## config.mk

```make
export PLATFORM = ihp-sg13g2
export DESIGN_NAME = lc3_control_fsm_flat
export DESIGN_NICKNAME = d
export VERILOG_FILES = /design/src/rtl/lc3_control_fsm_pkg.sv /design/src/rtl/lc3_control_fsm_if.sv /design/src/rtl/lc3_control_fsm_decode.sv /design/src/rtl/lc3_control_fsm.sv /design/src/flat_wrapper.sv
export SDC_FILE = /design/constraint.sdc
export NUM_CORES = 1
export LEC_CHECK = 0
export ABC_AREA = 1
export BUFFER_PORTS_ARGS = -buffer_cell sg13g2_buf_2
export CORE_AREA = 20 20 83 86
export CTS_CLUSTER_DIAMETER = 60
export DETAILED_ROUTE_END_ITERATION = 10
export DIE_AREA = 0 0 103 106
export HOLD_SLACK_MARGIN = 0.05
export PLACE_DENSITY_LB_ADDON = 0.12
export SYNTH_ARGS = -nofsm -noshare
export SYNTH_HDL_FRONTEND = slang
export SYNTH_SLANG_ARGS = --single-unit
```

## constraint.sdc

```tcl
create_clock -name clk -period 0.85 [get_ports clk]
set_clock_uncertainty 0.05 [all_clocks]
set_input_delay 0.17 -clock clk [delete_from_list [all_inputs] [get_ports clk]]
set_output_delay 0.17 -clock clk [all_outputs]
set_load 0.05 [all_outputs]
```

## src/rtl/lc3_control_fsm_pkg.sv

```systemverilog
// lc3_pkg: state, opcode and mux encodings plus the control word shared by the LC-3 sequencer.
package lc3_pkg;
  typedef enum logic [3:0] {
    S_FETCH1, S_FETCH2, S_FETCH3, S_DECODE, S_ALU, S_BR, S_BR_TAKE, S_JMP,
    S_LEA, S_ADDR, S_MEM_RD, S_LD_WB, S_ST_MDR, S_MEM_WR, S_HALT
  } state_e;
  localparam logic [3:0] OP_BR  = 4'h0;
  localparam logic [3:0] OP_ADD = 4'h1;
  localparam logic [3:0] OP_LD  = 4'h2;
  localparam logic [3:0] OP_ST  = 4'h3;
  localparam logic [3:0] OP_AND = 4'h5;
  localparam logic [3:0] OP_LDR = 4'h6;
  localparam logic [3:0] OP_STR = 4'h7;
  localparam logic [3:0] OP_NOT = 4'h9;
  localparam logic [3:0] OP_JMP = 4'hC;
  localparam logic [3:0] OP_LEA = 4'hE;
  localparam logic [1:0] PCMUX_INC   = 2'd0;
  localparam logic [1:0] PCMUX_BUS   = 2'd1;
  localparam logic [1:0] PCMUX_ADDER = 2'd2;
  localparam logic [1:0] A2_ZERO     = 2'd0;
  localparam logic [1:0] A2_OFF6     = 2'd1;
  localparam logic [1:0] A2_PCOFF9   = 2'd2;
  localparam logic [1:0] A2_PCOFF11  = 2'd3;
  localparam logic [1:0] ALU_ADD     = 2'd0;
  localparam logic [1:0] ALU_AND     = 2'd1;
  localparam logic [1:0] ALU_NOT     = 2'd2;
  localparam logic [1:0] ALU_PASSA   = 2'd3;
  typedef struct packed {
    logic       ld_mar;
    logic       ld_mdr;
    logic       ld_ir;
    logic       ld_pc;
    logic       ld_reg;
    logic       ld_cc;
    logic       gate_pc;
    logic       gate_mdr;
    logic       gate_alu;
    logic       gate_marmux;
    logic [1:0] pcmux;
    logic       addr1mux;
    logic [1:0] addr2mux;
    logic       sr1mux;
    logic [1:0] aluk;
    logic       mio_en;
    logic       r_w;
    logic       halted;
  } ctrl_t;
  function automatic state_e dispatch(input logic [3:0] op);
    case (op)
      OP_ADD, OP_AND, OP_NOT:        return S_ALU;
      OP_BR:                         return S_BR;
      OP_JMP:                        return S_JMP;
      OP_LEA:                        return S_LEA;
      OP_LD, OP_LDR, OP_ST, OP_STR:  return S_ADDR;
      default:                       return S_HALT;
    endcase
  endfunction
endpackage

```

## src/rtl/lc3_control_fsm_if.sv

```systemverilog
// lc3_control_fsm_if: instruction/condition inputs and datapath control outputs of the sequencer.
interface lc3_control_fsm_if;
  logic [15:0] ir;
  logic        n, z, p, mem_ready;
  logic        ld_mar, ld_mdr, ld_ir, ld_pc, ld_reg, ld_cc;
  logic        gate_pc, gate_mdr, gate_alu, gate_marmux;
  logic [1:0]  pcmux;
  logic        addr1mux;
  logic [1:0]  addr2mux;
  logic        sr1mux;
  logic [1:0]  aluk;
  logic        mio_en, r_w, ben, halted;
  modport master (
    input  ir, n, z, p, mem_ready,
    output ld_mar, ld_mdr, ld_ir, ld_pc, ld_reg, ld_cc,
           gate_pc, gate_mdr, gate_alu, gate_marmux,
           pcmux, addr1mux, addr2mux, sr1mux, aluk, mio_en, r_w, ben, halted
  );
  modport slave (
    output ir, n, z, p, mem_ready,
    input  ld_mar, ld_mdr, ld_ir, ld_pc, ld_reg, ld_cc,
           gate_pc, gate_mdr, gate_alu, gate_marmux,
           pcmux, addr1mux, addr2mux, sr1mux, aluk, mio_en, r_w, ben, halted
  );
endinterface

```

## src/rtl/lc3_control_fsm_decode.sv

```systemverilog
// lc3_ctrl_decode: combinational state + opcode to control word.
module lc3_ctrl_decode
  import lc3_pkg::*;
(
  input  state_e     state,
  input  logic [3:0] op,
  output ctrl_t      ctrl
);
  logic base;
  assign base = (op == OP_LDR) || (op == OP_STR);
  always_comb begin
    ctrl = '0;
    case (state)
      S_FETCH1: begin
        ctrl.gate_pc = 1'b1;
        ctrl.ld_mar  = 1'b1;
        ctrl.ld_pc   = 1'b1;
        ctrl.pcmux   = PCMUX_INC;
      end
      S_FETCH2, S_MEM_RD: begin
        ctrl.mio_en = 1'b1;
        ctrl.ld_mdr = 1'b1;
      end
      S_FETCH3: begin
        ctrl.gate_mdr = 1'b1;
        ctrl.ld_ir    = 1'b1;
      end
      S_ALU: begin
        ctrl.gate_alu = 1'b1;
        ctrl.ld_reg   = 1'b1;
        ctrl.ld_cc    = 1'b1;
        ctrl.aluk     = op == OP_AND ? ALU_AND : op == OP_NOT ? ALU_NOT : ALU_ADD;
      end
      S_BR_TAKE: begin
        ctrl.pcmux    = PCMUX_ADDER;
        ctrl.addr2mux = A2_PCOFF9;
        ctrl.ld_pc    = 1'b1;
      end
      S_JMP: begin
        ctrl.pcmux    = PCMUX_ADDER;
        ctrl.addr1mux = 1'b1;
        ctrl.addr2mux = A2_ZERO;
        ctrl.ld_pc    = 1'b1;
      end
      S_LEA: begin
        ctrl.gate_marmux = 1'b1;
        ctrl.addr2mux    = A2_PCOFF9;
        ctrl.ld_reg      = 1'b1;
      end
      S_ADDR: begin
        ctrl.gate_marmux = 1'b1;
        ctrl.ld_mar      = 1'b1;
        ctrl.addr1mux    = base;
        ctrl.addr2mux    = base ? A2_OFF6 : A2_PCOFF9;
      end
      S_LD_WB: begin
        ctrl.gate_mdr = 1'b1;
        ctrl.ld_reg   = 1'b1;
        ctrl.ld_cc    = 1'b1;
      end
      S_ST_MDR: begin
        ctrl.sr1mux   = 1'b1;
        ctrl.aluk     = ALU_PASSA;
        ctrl.gate_alu = 1'b1;
        ctrl.ld_mdr   = 1'b1;
      end
      S_MEM_WR: begin
        ctrl.mio_en = 1'b1;
        ctrl.r_w    = 1'b1;
      end
      S_HALT: ctrl.halted = 1'b1;
      default: ;
    endcase
  end
endmodule

```

## src/rtl/lc3_control_fsm.sv

```systemverilog
// lc3_control_fsm: LC-3 microsequencer holding state and BEN, driving datapath controls.
module lc3_control_fsm
  import lc3_pkg::*;
(
  input  logic               clk,
  input  logic               reset,
  lc3_control_fsm_if.master  bus
);
  state_e     state_q, state_d;
  logic       ben_q, ben_d;
  logic [3:0] op;
  ctrl_t      ctrl, ctrl_g;
  assign op = bus.ir[15:12];
  always_ff @(posedge clk or negedge reset) begin
    if (!reset) begin
      state_q <= S_FETCH1;
      ben_q   <= 1'b0;
    end else begin
      state_q <= state_d;
      ben_q   <= ben_d;
    end
  end
  always_comb begin
    state_d = state_q;
    ben_d   = ben_q;
    case (state_q)
      S_FETCH1: state_d = S_FETCH2;
      S_FETCH2: state_d = bus.mem_ready ? S_FETCH3 : S_FETCH2;
      S_FETCH3: state_d = S_DECODE;
      S_DECODE: begin
        ben_d   = (bus.ir[11] & bus.n) | (bus.ir[10] & bus.z) | (bus.ir[9] & bus.p);
        state_d = dispatch(op);
      end
      S_BR:     state_d = ben_q ? S_BR_TAKE : S_FETCH1;
      S_ADDR:   state_d = (op == OP_ST || op == OP_STR) ? S_ST_MDR : S_MEM_RD;
      S_MEM_RD: state_d = bus.mem_ready ? S_LD_WB : S_MEM_RD;
      S_ST_MDR: state_d = S_MEM_WR;
      S_MEM_WR: state_d = bus.mem_ready ? S_FETCH1 : S_MEM_WR;
      S_HALT:   state_d = S_HALT;
      default:  state_d = S_FETCH1;
    endcase
  end
  lc3_ctrl_decode u_decode (
    .state (state_q),
    .op    (op),
    .ctrl  (ctrl)
  );
  // controls are forced low combinationally while reset is held, even in FETCH1
  assign ctrl_g          = reset ? ctrl : '0;
  assign bus.ld_mar      = ctrl_g.ld_mar;
  assign bus.ld_mdr      = ctrl_g.ld_mdr;
  assign bus.ld_ir       = ctrl_g.ld_ir;
  assign bus.ld_pc       = ctrl_g.ld_pc;
  assign bus.ld_reg      = ctrl_g.ld_reg;
  assign bus.ld_cc       = ctrl_g.ld_cc;
  assign bus.gate_pc     = ctrl_g.gate_pc;
  assign bus.gate_mdr    = ctrl_g.gate_mdr;
  assign bus.gate_alu    = ctrl_g.gate_alu;
  assign bus.gate_marmux = ctrl_g.gate_marmux;
  assign bus.pcmux       = ctrl_g.pcmux;
  assign bus.addr1mux    = ctrl_g.addr1mux;
  assign bus.addr2mux    = ctrl_g.addr2mux;
  assign bus.sr1mux      = ctrl_g.sr1mux;
  assign bus.aluk        = ctrl_g.aluk;
  assign bus.mio_en      = ctrl_g.mio_en;
  assign bus.r_w         = ctrl_g.r_w;
  assign bus.halted      = ctrl_g.halted;
  assign bus.ben         = reset & ben_q;
endmodule

```

## src/flat_wrapper.sv

```systemverilog
// flat-port wrapper written by rule: the top's interface ports become plain ports
module lc3_control_fsm_flat import lc3_pkg::*;
  (clk, reset, bus_ir, bus_n, bus_z, bus_p, bus_mem_ready, bus_ld_mar, bus_ld_mdr, bus_ld_ir, bus_ld_pc, bus_ld_reg, bus_ld_cc, bus_gate_pc, bus_gate_mdr, bus_gate_alu, bus_gate_marmux, bus_pcmux, bus_addr1mux, bus_addr2mux, bus_sr1mux, bus_aluk, bus_mio_en, bus_r_w, bus_ben, bus_halted);
  lc3_control_fsm_if bus_i ();
  input  logic clk;
  input  logic reset;
  input wire logic [$bits(bus_i.ir)-1:0] bus_ir;
  input wire logic [$bits(bus_i.n)-1:0] bus_n;
  input wire logic [$bits(bus_i.z)-1:0] bus_z;
  input wire logic [$bits(bus_i.p)-1:0] bus_p;
  input wire logic [$bits(bus_i.mem_ready)-1:0] bus_mem_ready;
  output wire logic [$bits(bus_i.ld_mar)-1:0] bus_ld_mar;
  output wire logic [$bits(bus_i.ld_mdr)-1:0] bus_ld_mdr;
  output wire logic [$bits(bus_i.ld_ir)-1:0] bus_ld_ir;
  output wire logic [$bits(bus_i.ld_pc)-1:0] bus_ld_pc;
  output wire logic [$bits(bus_i.ld_reg)-1:0] bus_ld_reg;
  output wire logic [$bits(bus_i.ld_cc)-1:0] bus_ld_cc;
  output wire logic [$bits(bus_i.gate_pc)-1:0] bus_gate_pc;
  output wire logic [$bits(bus_i.gate_mdr)-1:0] bus_gate_mdr;
  output wire logic [$bits(bus_i.gate_alu)-1:0] bus_gate_alu;
  output wire logic [$bits(bus_i.gate_marmux)-1:0] bus_gate_marmux;
  output wire logic [$bits(bus_i.pcmux)-1:0] bus_pcmux;
  output wire logic [$bits(bus_i.addr1mux)-1:0] bus_addr1mux;
  output wire logic [$bits(bus_i.addr2mux)-1:0] bus_addr2mux;
  output wire logic [$bits(bus_i.sr1mux)-1:0] bus_sr1mux;
  output wire logic [$bits(bus_i.aluk)-1:0] bus_aluk;
  output wire logic [$bits(bus_i.mio_en)-1:0] bus_mio_en;
  output wire logic [$bits(bus_i.r_w)-1:0] bus_r_w;
  output wire logic [$bits(bus_i.ben)-1:0] bus_ben;
  output wire logic [$bits(bus_i.halted)-1:0] bus_halted;
  assign bus_i.ir = bus_ir;
  assign bus_i.n = bus_n;
  assign bus_i.z = bus_z;
  assign bus_i.p = bus_p;
  assign bus_i.mem_ready = bus_mem_ready;
  assign bus_ld_mar = bus_i.ld_mar;
  assign bus_ld_mdr = bus_i.ld_mdr;
  assign bus_ld_ir = bus_i.ld_ir;
  assign bus_ld_pc = bus_i.ld_pc;
  assign bus_ld_reg = bus_i.ld_reg;
  assign bus_ld_cc = bus_i.ld_cc;
  assign bus_gate_pc = bus_i.gate_pc;
  assign bus_gate_mdr = bus_i.gate_mdr;
  assign bus_gate_alu = bus_i.gate_alu;
  assign bus_gate_marmux = bus_i.gate_marmux;
  assign bus_pcmux = bus_i.pcmux;
  assign bus_addr1mux = bus_i.addr1mux;
  assign bus_addr2mux = bus_i.addr2mux;
  assign bus_sr1mux = bus_i.sr1mux;
  assign bus_aluk = bus_i.aluk;
  assign bus_mio_en = bus_i.mio_en;
  assign bus_r_w = bus_i.r_w;
  assign bus_ben = bus_i.ben;
  assign bus_halted = bus_i.halted;
  lc3_control_fsm u_core (.clk(clk), .reset(reset), .bus(bus_i));
endmodule
```

==> results of run 1 <==
## report_power, final
part | switching, mW | internal, mW | total (mW)
logic | 1.10 | 0.913 | 2.01
clock network | 0.0557 | 0.0726 | 0.128
registers | 0.115 | 0.492 | 0.607
total | 1.27 | 1.48 | 2.75
## worst min path at each step
stage / startpoint / endpoint / slack, ns / depth (start not counted)
6_report: bus_mem_ready / u_core.state_q[0] / 0.24 / 4
3_3_place_gp: u_core.ben_q / u_core.ben_q / 0.28 / 2
5_1_grt: bus_mem_ready / u_core.state_q[0] / 0.26 / 4
2_1_floorplan: reset / u_core.ben_q / 0.22 / 0
4_1_cts: bus_mem_ready / u_core.state_q[0] / 0.24 / 4
3_5_place_dp: u_core.ben_q / u_core.ben_q / 0.28 / 2
## per-stage QoR
stage | cells | utilization | TNS [ns] | hold slack (ns)
floorplan | 127 | - | -2.54 | 0.217
global placement | 207 | 0.520 | -2.47 | 0.281
detailed placement | 207 | 0.520 | -2.70 | 0.281
CTS | 219 | 0.625 | -4.73 | 0.243
global route | 227 | 0.658 | -7.32 | 0.260
finish | 227 | 0.658 | -5.85 | 0.242
## worst max-delay path, stage by stage (launching register included)
cell      delay (ns)
dfrbpq_2        0.23
nor2_2          0.11
inv_4           0.05
o21ai_1         0.13
nand2_2         0.11
nand2b_1        0.09
buf_8           0.10
## logic make-up after synthesis
group | count (synthesis) | synth area share
flip-flops | 5 | 0.194
AND/OR/NAND/NOR | 94 | 0.631
XOR/XNOR | 1 | 0.0115
other | 1 | 0.00574
buffers and inverters | 18 | 0.100
AO/OA/AOI/OAI | 8 | 0.0574
## layout make-up
type	count	area, sq um	share of cell area
clock buffer	3	27.2	0.0110
clock inverter	1	5.44	0.00219
inverter	17	129	0.0519
multi-input combinational	103	947	0.382
sequential	5	252	0.102
tie	1	7.26	0.00292
timing repair buffer	97	1110	0.449
## repair_timing
item | in CTS | in global routing
endpoints found under the setup margin | 25 | 26
pin swaps | 19 | 10
gates resized for setup | 50 | 10
endpoints found under the hold margin | 0 | 0
setup buffers | 9 | 9
## sequential cells by signal, indices dropped and copies added, names as in the netlist
name / flops
u_core.ben_q: 1
u_core.state_q: 4
## cells in the final DEF (no fill, tap or decap), types with 4 or more instances in the layout
master / count
nand3_1: 9
inv_4: 4
nor2_1: 12
buf_2: 25
dfrbpq_2: 4
o21ai_1: 7
nor2_2: 16
inv_2: 8
inv_1: 6
buf_8: 20
buf_1: 49
nand2b_1: 4
nand2_2: 19
nand2_1: 28
buf_4: 6
## per-layer routing
metal   up-vias  global-route usage  part of all wire
Metal3       35              0.0681              0.32
Metal5        -                   0                 0
Metal4        0                   0             0.038
Metal2      521               0.191              0.64
Metal1      595                   -                 -
==> out/metrics.yaml, run 1 <==
drive_gt1_frac: 0.458
ctsHtreeMaxLevel: 1
io_buffers: 33
wire_per_inst_um: 21.3
hold_class: "in2reg"
p_per_area_mw_per_mm2: 1110
first_global_vias: 1102
syn_nets: 149
drc_errors: 0
clk_path_buf_depth: 2
setup_viol: 25
synthFlopType: "dfrbpq_1"
critical_path.endpoint: "bus_mio_en"
start_kind: "register"
clk_latency_ns: 0.14
synth_most_common_cell: "nand2_1"
gp_congestion: 0.513
arrival_ns: 0.95
hold_buffers: 0
totalWireLength_mm: 4.84
nNetsFinal: 250
violations: "negative setup slack"
synth_area_per_cell_sq_um: 9.96
finalHoldViolCount: 0
syn2layout_area_growth_pct: 96.3
synthesis.instances: 127
vias_per_cell: 5.07
reg2reg_slack_ns: -0.16
chipWidth_um: 103
tightestPinTransition_ns: 0.185
reg2reg_depth: 10
ant_nets: 0
cts_tree: "built"
clk_pin_slew_worst_paths_ns: 0.04
diodes: 0
dpl_cell_area_sq_mm: 0.00196
power_mw: 2.75
metal3_length_mm: 1.54
cts.sinks: 5
rows: 16
grt_max_degree: 7
grt_util_all_layers: 0.0600
synth_top_area_share: 0.224
syn_area_sq_mm: 0.00126
synth_warnings: 1
synth.top_cells.by_count: "nand2_1 (39), nor2_1 (16), nor2_2 (12)"
slew_viol_final: 0
finalInstanceArea_sq_mm: 0.00248
period_share: 1.37
ys_seq_area_frac: 0.194
core_sq_mm: 0.00377
worstSetupEndpointType: "output pin"
crit_start: "u_core.state_q[2]"
drv_fanout: 0
taps: 0
die_area_sq_mm: 0.0109
synth_area_leader_cell: "nand2_1"
path_max_fanout: 5
place_ws_ns: -0.170
maxSlewHeadroom: 0.926
grt_pass1_wl_mm: 7.21
n_fill_cell: 209
drv_cap: 0
fmax_mhz: 858
outcome: "finished with violations"
drtIter0Drc: 93
dp_hpwl_mm: 3.41
finalCriticalPeriod_ns: 1.17
routed-via-count: 1151
worstPathRequired_ns: 0.63
first_pass_iters: 4
die_h_um: 106
fin_ws_ns: -0.315
dr_wl_metal4_um: 184
cts_inserted_buffers: 3
r2r_start: "u_core.state_q[2]"
ir_worst_vdd_mv: 16.3
cts_root_buf: "buf_2"
wl_metal2_mm: 3.12
antenna_found_initial: 0
initial_utilization: 0.335
critPathKind: "reg2out"
synth_cell_type_count: 19
p_leak_nw: 106
synth_seq_cells: 5
rr_endpoint: "u_core.state_q[1]"
synthTopCellsByArea: "nand2_1 (22%), dfrbpq_1 (19%), nor2_2 (10%)"
gr-total-overflow: 0
rsz0062_at_grt: "true"
io_pins: 44
Power figures use the tool's default switching activity.
==> run 2, diff against run 1 <==
Settings changed: BUFFER_PORTS_ARGS -buffer_cell sg13g2_buf_2 to -buffer_cell sg13g2_buf_1, REMOVE_ABC_BUFFERS set to 1.
==> run 2 against run 1 <==
Against the previous run: the flow still finishes with violations (negative setup slack); combinational power about the same; flip-flop and latch count unchanged; final area up 0.58%; maximum frequency up 2.1%; non-clock buffer count down 3; critical path depth unchanged; hold slack better by 0.017 ns; die area unchanged; total power up 0.60%; critical endpoint is now bus_aluk[1]; largest cell class unchanged.
==> out/metrics.yaml, run 2 (synthesized netlist as in run 1, its figures left out) <==
holdPathEnd: "u_core.ben_q"  # was u_core.state_q[0]
p_leak_nw: 104  # was 106 nW
taps: 0  # unchanged
reg2reg_depth: 10  # unchanged
power_mw: 2.77  # was 2.75 mW
wl_metal2_mm: 2.80  # was 3.12 mm
hold_class: "in2reg"  # unchanged
totalWireLength_mm: 4.22  # was 4.84 mm
clk_pin_slew_worst_paths_ns: 0.04  # about the same
slew_viol_final: 0  # unchanged
mostFrequentLayoutCells: "buf_1 (59), nand2_1 (25), buf_8 (25)"  # was buf_1 (49), nand2_1 (28), buf_2 (25)
switching_share: 0.455  # was 0.462
cpPeakStageDelay_ns: 0.22  # was 0.23 ns
core_sq_mm: 0.00377  # unchanged
start_kind: "register"  # unchanged
r2r_start: "u_core.state_q[0]"  # was u_core.state_q[2]
grt_max_degree: 7  # unchanged
routed-via-count: 1037  # was 1151
top_register: "u_core.state_q"  # unchanged
cts.sinks: 5  # unchanged
stdcell_count: 224  # was 227
drive_gt1_frac: 0.424  # was 0.458
die_area_sq_mm: 0.0109  # unchanged
first_global_vias: 1059  # was 1102
vias_per_cell: 4.63  # was 5.07
metal3_length_mm: 1.36  # was 1.54 mm
p_int_mw: 1.51  # was 1.48 mW
critPathKind: "reg2out"  # unchanged
netSwitchingPower_mw: 1.26  # was 1.27 mW
worstPathRequired_ns: 0.63  # about the same
cts_root_buf: "buf_2"  # unchanged
gp_congestion: 0.518  # was 0.513
hold_depth: 5  # was 4
clk_latency_ns: 0.14  # about the same
cts_tree: "built"  # unchanged
topRoutingLayerUsed: "Metal4"  # unchanged
p_seq_frac: 0.218  # was 0.221
rr_endpoint: "u_core.state_q[3]"  # was u_core.state_q[1]
reg2reg_slack_ns: -0.22  # was -0.16 ns
chipWidth_um: 103  # unchanged
tightestPinTransition_ns: 0.162  # was 0.185 ns
die_h_um: 106  # unchanged
fin_ws_ns: -0.291  # was -0.315 ns
finalCriticalPeriod_ns: 1.14  # was 1.17 ns
wire_per_inst_um: 18.8  # was 21.3 um
cp_top_family: "simple AND/OR/NAND/NOR gates"  # unchanged
clk_path_buf_depth: 2  # unchanged
power_frac_comb: 0.736  # was 0.732
antenna_found_initial: 0  # unchanged
diodes: 0  # unchanged
grt_pass1_wl_mm: 6.65  # was 7.21 mm
cp_cell_sequence: "nor2_2 > nand2_2 > nor2_2 > inv_2 > o21ai_1 > buf_8"  # was nor2_2 > inv_4 > o21ai_1 > nand2_2 > nand2b_1 > buf_8
worstSetupEndpointType: "output pin"  # unchanged
violations: "negative setup slack"  # unchanged
ir_worst_vdd_mv: 11.4  # was 16.3 mV
dpl_cell_area_sq_mm: 0.00221  # was 0.00196 sq mm
io_buffers: 33  # unchanged
dpl.cell_count: 210  # was 207
syn2layout_area_growth_pct: 97.4  # was 96.3%
maxSlewHeadroom: 0.936  # was 0.926
cpMostUsedCell: "nor2_2"
outcome: "finished with violations"  # unchanged
drtIter0Drc: 52  # was 93
drc_errors: 0  # unchanged
grt_util_all_layers: 0.0548  # was 0.0600
finalInstanceArea_sq_mm: 0.00250  # was 0.00248 sq mm
dp_hpwl_mm: 3.41  # about the same
slowest_stage: "dfrbpq_2"  # unchanged
drv_cap: 0  # unchanged
io_pins: 44  # unchanged
nNetsFinal: 247  # was 250
path_max_fanout: 6  # was 5
rows: 16  # unchanged
fmax_mhz: 876  # was 858 MHz
largest_reg_flops: 4  # unchanged
period_share: 1.34  # was 1.37
arrival_ns: 0.92  # was 0.95 ns
rsz0062_at_grt: "true"  # unchanged
final_common_cell: "buf_1"  # unchanged
largestRegisters: "u_core.state_q: 4 flops, u_core.ben_q: 1 flops"  # unchanged
first_pass_iters: 4  # unchanged
setup_viol: 25  # unchanged
dr_wl_metal4_um: 59  # was 184 um
finalHoldViolCount: 0  # unchanged
worstHoldStart: "bus_ir[10]"  # was bus_mem_ready
ant_nets: 0  # unchanged
gr-total-overflow: 0  # unchanged
clkPwrFrac: 0.046  # was 0.047
p_per_area_mw_per_mm2: 1110  # about the same
critPathBufInv: 2  # unchanged
place_ws_ns: -0.182  # was -0.170 ns
initial_utilization: 0.335  # unchanged
hold_buffers: 0  # unchanged
ctsHtreeMaxLevel: 1  # unchanged
drv_fanout: 0  # unchanged
tns_ns: -5.76  # was -5.85 ns
cts_inserted_buffers: 3  # unchanged
-- run 2: cell count changes in the layout (fill, tap and decap cells not counted), sizes merged --
cell / delta
buf: -3
-- run 2: through the flow --
step	hold slack, ns	utilization
3_5_place_dp	0.283	0.587
2_1_floorplan	0.217	-
6_report	0.258	0.662
4_1_cts	0.237	0.636
3_3_place_gp	0.282	0.587
5_1_grt	0.270	0.662
-- run 2: layout make-up --
| class | count | area [sq um] |
|---|---|---|
| clock buffers | 3 | 27.2 |
| clock inverters | 1 | 5.44 |
| fillers | 216 | 1280 |
| inverters | 17 | 131 |
| multi-input cells | 103 | 965 |
| flip-flops and latches | 5 | 252 |
| tie cells | 1 | 7.26 |
| repair buffers | 94 | 1110 |
-- run 2: power by group through the flow --
stage	logic [mW]	clock network, mW	registers (mW)
after floorplan	0.864	0	0.571
after detailed placement	1.68	0	0.579
after global placement	1.66	0	0.578
final	2.04	0.128	0.602
after CTS	1.88	0.134	0.597
after global routing	2.19	0.146	0.612
-- run 2: worst register-to-register path: cells and delay by family, from the launching register on --
kind	cells	stage delay [ns]
flops	1	0.23
simple gates	5	0.35
buf+inv	5	0.35
-- run 2: worst max-delay path by stage --
stage | slack, ns | cells after the start | end | from
2_1_floorplan | -0.37 | 4 | bus_addr1mux | u_core.state_q[2]
3_3_place_gp | -0.15 | 6 | bus_gate_mdr | u_core.state_q[0]
3_5_place_dp | -0.18 | 6 | bus_mio_en | u_core.state_q[1]
4_1_cts | -0.27 | 5 | bus_addr1mux | u_core.state_q[1]
5_1_grt | -0.39 | 6 | bus_aluk[0] | u_core.state_q[0]
6_report | -0.29 | 6 | bus_aluk[1] | u_core.state_q[0]
-- run 2: timing repair --
action / 4_1_cts / 5_1_grt
endpoints found under the setup margin: 26 / 26
resized for setup: 26 / 21
endpoints found under the hold margin: 0 / 0
pin swaps: 13 / 13
setup buffers: 11 / 8
-- run 2: layer usage --
metal   vias to the layer above  global-route usage
Metal1                      591                   -
Metal2                      436               0.171
Metal3                       10              0.0648
Metal4                        0                   0
Metal5                        -                   0
